[src/rtl/vm_pkg.sv]
// -----------------------------------------------------------------------------
// vm_pkg
// Shared types and constants for the vending-machine change dispenser.
//   - Change encoding constants (number of 5-unit coins owed)
//   - Product id type
//   - FSM state encoding (legacy-compatible localparam constants)
//   - Request record queued per sale, plus a helper that builds one
// -----------------------------------------------------------------------------
package vm_pkg;

  // Change encoding: the 2-bit code is directly the number of 5-unit coins.
  localparam logic [1:0] CHG_0  = 2'b00;
  localparam logic [1:0] CHG_5  = 2'b01;
  localparam logic [1:0] CHG_10 = 2'b10;
  localparam logic [1:0] CHG_15 = 2'b11;

  typedef enum logic {
    PROD_A = 1'b0,
    PROD_B = 1'b1
  } prod_e;

  // FSM state encoding
  typedef logic [2:0] state_t;
  localparam state_t ST_IDLE  = 3'd0;
  localparam state_t ST_VEND  = 3'd1;
  localparam state_t ST_EJECT = 3'd2;
  localparam state_t ST_GAP   = 3'd3;
  localparam state_t ST_FAULT = 3'd4;

  typedef struct packed {
    prod_e      prod;
    logic [1:0] coins;
  } req_t;

  // Build a request record from the product select and the change code.
  function automatic req_t req_make(input logic sel_b, input logic [1:0] chg);
    req_t r;
    r.prod  = sel_b ? PROD_B : PROD_A;
    r.coins = chg;
    return r;
  endfunction

endpackage

[src/rtl/vm_req_fifo.sv]
// -----------------------------------------------------------------------------
// vm_req_fifo
// Synchronous DEPTH-entry request FIFO. Pointers wrap explicitly at DEPTH.
// The head entry is presented combinationally on pop_data.
// Ports:
//   clk, reset          clock, synchronous active-high reset
//   push, push_data     write request (ignored when full)
//   pop                 remove head entry (ignored when empty)
//   pop_data            current head entry
//   full, empty         occupancy flags
// -----------------------------------------------------------------------------
module vm_req_fifo
  import vm_pkg::*;
#(
  parameter int DEPTH = 4
) (
  input  logic clk,
  input  logic reset,
  input  logic push,
  input  req_t push_data,
  input  logic pop,
  output req_t pop_data,
  output logic full,
  output logic empty
);

  localparam int AW = $clog2(DEPTH);
  localparam logic [AW-1:0] PTR_LAST = AW'(DEPTH - 1);
  localparam logic [AW:0]   CNT_FULL = (AW + 1)'(DEPTH);

  req_t          mem_r [DEPTH];
  logic [AW-1:0] wr_ptr_r;
  logic [AW-1:0] rd_ptr_r;
  logic [AW:0]   count_r;
  logic          do_push_s;
  logic          do_pop_s;

  assign full      = (count_r == CNT_FULL);
  assign empty     = (count_r == '0);
  assign do_push_s = push & ~full;
  assign do_pop_s  = pop & ~empty;
  assign pop_data  = mem_r[rd_ptr_r];

  // Storage, pointers and occupancy count
  always_ff @(posedge clk) begin
    if (reset) begin
      wr_ptr_r <= '0;
      rd_ptr_r <= '0;
      count_r  <= '0;
      for (int i = 0; i < DEPTH; i++) begin
        mem_r[i] <= '0;
      end
    end else begin
      if (do_push_s) begin
        mem_r[wr_ptr_r] <= push_data;
        wr_ptr_r        <= (wr_ptr_r == PTR_LAST) ? '0 : wr_ptr_r + AW'(1);
      end
      if (do_pop_s) begin
        rd_ptr_r <= (rd_ptr_r == PTR_LAST) ? '0 : rd_ptr_r + AW'(1);
      end
      case ({do_push_s, do_pop_s})
        2'b10:   count_r <= count_r + (AW + 1)'(1);
        2'b01:   count_r <= count_r - (AW + 1)'(1);
        default: count_r <= count_r;
      endcase
    end
  end

endmodule

[src/rtl/vm_change_dispenser.sv]
// -----------------------------------------------------------------------------
// vm_change_dispenser
// Actuator stage behind the vending FSM: queues each sale, runs the product
// vend motor for VEND_CYCLES, then ejects the change one coin at a time using
// a hopper eject/sense handshake with a timeout. A hopper jam latches a sticky
// fault that only reset clears.
// Optional feature: define VM_JAM_RETRY_EN to re-eject a timed-out coin up to
// MAX_RETRIES times before faulting; otherwise the first timeout faults.
// Ports:
//   clk, reset            clock, synchronous active-high reset
//   dispense_A/B, change  sale pulse and change owed (coins of 5 units)
//   hop_sense             hopper coin-exit pulse
//   vend_A/B              product motor enables
//   hop_eject             hopper eject request (level)
//   busy                  FIFO full or fault: upstream must hold off
//   idle                  FIFO empty and FSM idle
//   fault                 sticky hopper jam
//   req_err               one-cycle pulse on a dropped request
//   coins_paid            running count of sensed coins (wraps)
// -----------------------------------------------------------------------------
module vm_change_dispenser
  import vm_pkg::*;
#(
  parameter int DEPTH         = 4,
  parameter int VEND_CYCLES   = 8,
  parameter int SENSE_TIMEOUT = 16,
  parameter int MAX_RETRIES   = 2
) (
  input  logic       clk,
  input  logic       reset,
  input  logic       dispense_A,
  input  logic       dispense_B,
  input  logic [1:0] change,
  input  logic       hop_sense,
  output logic       vend_A,
  output logic       vend_B,
  output logic       hop_eject,
  output logic       busy,
  output logic       idle,
  output logic       fault,
  output logic       req_err,
  output logic [7:0] coins_paid
);

  localparam int VW = $clog2(VEND_CYCLES + 1);
  localparam int TW = $clog2(SENSE_TIMEOUT + 1);
  localparam int RW = $clog2(MAX_RETRIES + 2);
  localparam logic [VW-1:0] VEND_LAST = VW'(VEND_CYCLES - 1);
  localparam logic [TW-1:0] TMO_LAST  = TW'(SENSE_TIMEOUT - 1);
`ifdef VM_JAM_RETRY_EN
  localparam logic [RW-1:0] RETRY_LIMIT = RW'(MAX_RETRIES);
`else
  localparam logic [RW-1:0] RETRY_LIMIT = '0;
`endif

  state_t        state_r;
  logic          vend_a_r;
  logic          vend_b_r;
  logic          hop_eject_r;
  logic          fault_r;
  logic          req_err_r;
  logic [7:0]    coins_paid_r;
  logic [1:0]    coins_r;
  logic [VW-1:0] vend_cnt_r;
  logic [TW-1:0] tmo_cnt_r;
  logic [RW-1:0] retry_cnt_r;

  logic one_hot_s;
  logic both_s;
  logic busy_s;
  logic push_s;
  logic pop_s;
  logic fifo_full_s;
  logic fifo_empty_s;
  req_t head_s;

  assign one_hot_s = dispense_A ^ dispense_B;
  assign both_s    = dispense_A & dispense_B;
  assign busy_s    = fifo_full_s | fault_r;
  // busy is evaluated on this cycle's registers, so a same-cycle pop never
  // makes room for a push into a full FIFO.
  assign push_s    = one_hot_s & ~busy_s;
  assign pop_s     = (state_r == ST_IDLE) & ~fifo_empty_s;

  vm_req_fifo #(
    .DEPTH (DEPTH)
  ) u_fifo (
    .clk       (clk),
    .reset     (reset),
    .push      (push_s),
    .push_data (req_make(dispense_B, change)),
    .pop       (pop_s),
    .pop_data  (head_s),
    .full      (fifo_full_s),
    .empty     (fifo_empty_s)
  );

  // Sequencing FSM with registered motor, eject, fault and error outputs
  always_ff @(posedge clk) begin
    if (reset) begin
      state_r      <= ST_IDLE;
      vend_a_r     <= 1'b0;
      vend_b_r     <= 1'b0;
      hop_eject_r  <= 1'b0;
      fault_r      <= 1'b0;
      req_err_r    <= 1'b0;
      coins_paid_r <= 8'd0;
      coins_r      <= 2'd0;
      vend_cnt_r   <= '0;
      tmo_cnt_r    <= '0;
      retry_cnt_r  <= '0;
    end else begin
      req_err_r <= both_s | (one_hot_s & busy_s);
      case (state_r)
        ST_IDLE: begin
          if (!fifo_empty_s) begin
            state_r    <= ST_VEND;
            vend_a_r   <= (head_s.prod == PROD_A);
            vend_b_r   <= (head_s.prod == PROD_B);
            coins_r    <= head_s.coins;
            vend_cnt_r <= '0;
          end
        end
        ST_VEND: begin
          if (vend_cnt_r == VEND_LAST) begin
            vend_a_r    <= 1'b0;
            vend_b_r    <= 1'b0;
            tmo_cnt_r   <= '0;
            retry_cnt_r <= '0;
            if (coins_r != CHG_0) begin
              state_r     <= ST_EJECT;
              hop_eject_r <= 1'b1;
            end else begin
              state_r <= ST_IDLE;
            end
          end else begin
            vend_cnt_r <= vend_cnt_r + VW'(1);
          end
        end
        ST_EJECT: begin
          // A sense on the final timeout cycle still counts as success.
          if (hop_sense) begin
            coins_paid_r <= coins_paid_r + 8'd1;
            coins_r      <= coins_r - 2'd1;
            hop_eject_r  <= 1'b0;
            retry_cnt_r  <= '0;
            state_r      <= (coins_r == 2'd1) ? ST_IDLE : ST_GAP;
          end else if (tmo_cnt_r == TMO_LAST) begin
            hop_eject_r <= 1'b0;
            if (retry_cnt_r < RETRY_LIMIT) begin
              retry_cnt_r <= retry_cnt_r + RW'(1);
              state_r     <= ST_GAP;
            end else begin
              state_r <= ST_FAULT;
              fault_r <= 1'b1;
            end
          end else begin
            tmo_cnt_r <= tmo_cnt_r + TW'(1);
          end
        end
        ST_GAP: begin
          state_r     <= ST_EJECT;
          hop_eject_r <= 1'b1;
          tmo_cnt_r   <= '0;
        end
        ST_FAULT: begin
          vend_a_r    <= 1'b0;
          vend_b_r    <= 1'b0;
          hop_eject_r <= 1'b0;
          fault_r     <= 1'b1;
        end
        default: begin
          // Unreachable encoding: fail safe into the jam state.
          state_r     <= ST_FAULT;
          vend_a_r    <= 1'b0;
          vend_b_r    <= 1'b0;
          hop_eject_r <= 1'b0;
          fault_r     <= 1'b1;
        end
      endcase
    end
  end

  assign vend_A     = vend_a_r;
  assign vend_B     = vend_b_r;
  assign hop_eject  = hop_eject_r;
  assign fault      = fault_r;
  assign req_err    = req_err_r;
  assign coins_paid = coins_paid_r;
  assign busy       = busy_s;
  assign idle       = fifo_empty_s & (state_r == ST_IDLE);

endmodule

[config.mk]
export PLATFORM = asap7
export DESIGN_NAME = vm_change_dispenser
export DESIGN_NICKNAME = d
export VERILOG_FILES = /design/src/rtl/vm_pkg.sv /design/src/rtl/vm_req_fifo.sv /design/src/rtl/vm_change_dispenser.sv
export SDC_FILE = /design/constraint.sdc
export NUM_CORES = 1
export LEC_CHECK = 0
export BUFFER_PORTS_ARGS = -buffer_cell BUFx3_ASAP7_75t_R
export CAP_MARGIN = 10
export CORE_MARGIN = 1
export CORE_UTILIZATION = 35
export CORNER = TC
export CTS_BUF_LIST = BUFx16f_ASAP7_75t_R
export CTS_CLUSTER_SIZE = 24
export DETAILED_ROUTE_END_ITERATION = 10
export PLACE_DENSITY = 0.56
export SYNTH_ARGS = -nofsm -noshare
export SYNTH_HDL_FRONTEND = slang
export SYNTH_SLANG_ARGS = --single-unit
export TNS_END_PERCENT = 50
[constraint.sdc]
# times in ps, capacitances in fF
create_clock -name clk -period 468 [get_ports clk]
set_clock_uncertainty 20 [all_clocks]
set_input_delay 93.6 -clock clk [delete_from_list [all_inputs] [get_ports clk]]
set_output_delay 93.6 -clock clk [all_outputs]
set_load 0.5 [all_outputs]
==> metrics.md <==
| Metric | Value |
|---|---|
| Run status | `complete, no violations` |
| Die height | `12.27 µm` |
| Power density over the cells | `10610 nW/µm²` |
| Drt drc | `0` |
| Floorplan die width | `12.27 µm` |
| Sort of element at the start of the critical path | `flop` |
| Hold-fix buffer count after cts | `0` |
| # IOs | `22` |
| Aggregate global routing overflow | `0` |
| Share of the synthesized area in the top cell type | `37.93%` |
| Number of rows in the core area | `37` |
| Cell area reported after detailed placement | `39.98 µm²` |
| Total negative slack for setup checks | `0 ps` |
| Hpwl dp | `479.1 µm` |
| Layout Nets | `316` |
| Rel. slew slack | `61.61%` |
| Worst setup slack for register-to-register paths | `138 ps` |
| Number of failing setup endpoints in the final timing report | `0` |
| Async set or reset register ratio after synthesis | `0%` |
| Critical-path maximum fanout | `16` |
| Global-route usage over all layers | `5.468%` |
| Post-CTS setup buffer count | `0` |
| Maximum frequency from static timing analysis | `2770 MHz` |
| CP required | `354 ps` |
| Kind of end point of the critical path | `output pin` |
| Antenna diode count | `0` |
| Synth top area cells | `DFFHQNx1_ASAP7_75t_R 38%, OAI21x1_ASAP7_75t_R 5.1%, AND3x1_ASAP7_75t_R 5.0%, INVx1_ASAP7_75t_R 5.0%, OA21x2_ASAP7_75t_R 3.9%` |
| Vias per Instance | `6.432` |
| Clock tree from TritonCTS | `done` |
| Count of distinct cell types in the synthesized netlist | `33` |
| Starting utilization of the core area | `36.19%` |
| Number of fillers in the final layout | `516` |
| Library cell occupying the most area in the post-synthesis netlist | `DFFHQNx1_ASAP7_75t_R` |
| Post-Synthesis Cells | `292` |
| Core Region | `102.0 µm²` |
| Number of failing hold endpoints at the final stage | `0` |
| Total wire length after detailed routing | `637 µm` |
| Die Footprint | `150.5 µm²` |
| Launching element of the worst setup path | `state_r[1]` |
| Iteration-0 DRC count of the detailed router | `63` |
| Clk root buf | `BUFx16f_ASAP7_75t_R` |
| Delay of the slowest critical-path stage | `101 ps` |
| Highest ir drop seen on vdd | `2.992 mV` |
| RSZ-0062 raised after global routing | `no` |
| Sequential area share after synthesis | `37.93%` |
| Ratio of cells with drive above 1 in the final layout | `29.68%` |
| Max-capacitance violation count | `0` |
| Synthesis warning total | `1` |
| RR Startpoint | `state_r[0]` |
| End of the worst register-to-register path | `coins_paid[7]` |
| Sequential cell area | `14.00 µm²` |
| First-pass GRT wire length | `1078 µm` |
| Most used DFF post-synth | `DFFHQNx1_ASAP7_75t_R` |
| Clock transition at path regs | `12 ps` |
| Average detailed-routed wire length per instance | `1.659 µm` |
| Clock latency reported for the late side of the worst-skew pair | `41 ps` |
| Detailed Routing Iterations Pass 1 | `4` |
| Number of cells traversed by the worst register-to-register path | `5` |
| Routed vias | `2470` |
| Net count after synthesis | `299` |
| Share of the clock period used by the worst path after layout | `77.15%` |
| Final Wtd Congestion | `0.5547` |
| Worst-margin pin slew | `122.8 ps` |
| Top cells by instance count after synthesis | `48 x DFFHQNx1_ASAP7_75t_R, 42 x INVx1_ASAP7_75t_R, 21 x AND3x1_ASAP7_75t_R` |
| Register bit total from synthesis | `48` |
| Area delta synth->final | `13.16%` |
| Worst path slowest cell | `DFFHQNx1_ASAP7_75t_R` |
| Number of buffers created by CTS | `5` |
| Max Slew Vio Count | `0` |
| Critical path cell sequence | `AND3x1 -> AND2x2 -> BUFx3` |
| Critical path arrival | `247 ps` |
| Capturing instance or port of the critical path | `idle` |
| Number of global-route vias before repair | `2328` |
| Number of levels in the clock H-tree | `2` |
| Area taken by multi-input logic gates | `19.97 µm²` |
| Most common cell in the netlist | `DFFHQNx1_ASAP7_75t_R` |
| Critical Setup Path Class | `flop to output pin` |
| Largest net degree at the start of global routing | `31` |
| Kind of path behind the tightest hold check | `flop to flop` |
| Mean instance size in the synthesized netlist | `0.1264 µm²` |
| Antenna Violating Nets Remaining | `0` |
| Worst-case clock buffer depth | `2` |
| Number of buffers inserted by port buffering | `21` |
| Period minus WS final | `361.1 ps` |
| Area of all placed cells without fillers | `41.76 µm²` |
| Leakage power | `39.35 nW` |
| Total clock sinks | `48` |
| Number of resized instances in the post-cts repair step | `0` |
| Combined area of all synthesized cells | `36.90 µm²` |
## through the flow
stage	util, %	instances	hold WS (ps)	setup slack, ps	power (mW)
2_1_floorplan	-	292	39.28	168.2	0.3073
3_3_place_gp	39.21	376	40.94	130.2	0.3243
3_5_place_dp	39.21	376	41.34	127.6	0.3240
4_1_cts	40.96	384	41.46	106.1	0.4462
5_1_grt	40.96	384	43.04	96.75	0.4587
6_report	40.96	384	41.40	106.9	0.4432
## where the power goes
part,total (mW),switching [mW],internal (mW)
clock,0.123,0.0473,0.0756
sequential,0.174,0.0222,0.152
combinational,0.146,0.0719,0.0745
total,0.443,0.141,0.302
## state kept, by name, summed over array words and instances, names as in the netlist, named ones only
register	count
vend_cnt_r	4
u_fifo.mem_r	12
tmo_cnt_r	5
state_r	3
fault	1
coins_r	2
u_fifo.wr_ptr_r	2
coins_paid	8
vend_B	1
u_fifo.rd_ptr_r	2
u_fifo.count_r	3
req_err	1
vend_A	1
hop_eject	1
## critical path: cells and delay by family (launching register included)
family,cells,cell delay [ps]
buffers and inverters,1,18
DFF,1,101
and+or+nand+nor,2,85
## cell usage in the layout (no fill, tap or decap), types with 2 or more instances in the layout
| cell type | synthesis | layout |
|---|---|---|
| AO21x1_ASAP7_75t_R | 12 | 12 |
| OR4x1_ASAP7_75t_R | 11 | 11 |
| XOR2x2_ASAP7_75t_R | 2 | 2 |
| AND3x1_ASAP7_75t_R | 21 | 21 |
| NOR2x1_ASAP7_75t_R | 9 | 9 |
| AOI211x1_ASAP7_75t_R | 6 | 6 |
| NOR3x1_ASAP7_75t_R | 3 | 3 |
| OR5x1_ASAP7_75t_R | 6 | 6 |
| OA211x2_ASAP7_75t_R | 8 | 8 |
| AND4x1_ASAP7_75t_R | 4 | 4 |
| DFFHQNx1_ASAP7_75t_R | 48 | 48 |
| OR3x1_ASAP7_75t_R | 15 | 15 |
| OA21x2_ASAP7_75t_R | 14 | 14 |
| INVx1_ASAP7_75t_R | 42 | 43 |
| NAND2x1_ASAP7_75t_R | 16 | 16 |
| OR2x2_ASAP7_75t_R | 14 | 14 |
| OAI21x1_ASAP7_75t_R | 16 | 16 |
| BUFx16f_ASAP7_75t_R | 0 | 5 |
| XNOR2x2_ASAP7_75t_R | 5 | 5 |
| BUFx3_ASAP7_75t_R | 0 | 23 |
| AND2x2_ASAP7_75t_R | 13 | 13 |
| AOI21x1_ASAP7_75t_R | 3 | 3 |
## cells by family (layout without fill, tap and decap cells)
logic type      after synthesis  count (layout)  share of synthesized area (%)
simple gates                116             116                          29.75
compound gates               64              64                          20.51
buf+inv                      55              73                          7.942
flops                        48              48                          37.93
xor+xnor                      8               8                          3.516
fa+ha+maj                     1               1                         0.3556
## layer usage
| layer | routed length (µm) | global-route usage [%] | vias to the layer above |
|---|---|---|---|
| M7 | 0 | 0 | - |
| M6 | 0 | 0 | 0 |
| M5 | 19 | 2.062 | 0 |
| M4 | 28 | 1.675 | 19 |
| M3 | 298 | 9.841 | 69 |
| M2 | 290 | 13.31 | 1352 |
| M1 | - | - | 1030 |
## how the worst min path moves through the flow
stage	start	endpoint	slack, ps	cells past startpoint
final	vend_cnt_r[3]	vend_cnt_r[3]	41	2
after CTS	vend_cnt_r[3]	vend_cnt_r[3]	41	2
after global routing	vend_cnt_r[3]	vend_cnt_r[3]	43	2
after floorplan	vend_cnt_r[3]	vend_cnt_r[3]	39	2
after detailed placement	vend_cnt_r[3]	vend_cnt_r[3]	41	2
after global placement	vend_cnt_r[3]	vend_cnt_r[3]	41	2
## area by class of cell
class / count / area share (%)
multi-input cells: 189 / 47.84
repair buffers: 23 / 4.818
inverters: 42 / 4.399
clock buffers: 5 / 3.841
flip-flops and latches: 48 / 33.52
well taps: 74 / 5.168
clock inverters: 3 / 0.4190
No activity file was read; power rests on OpenSTA's default activity.
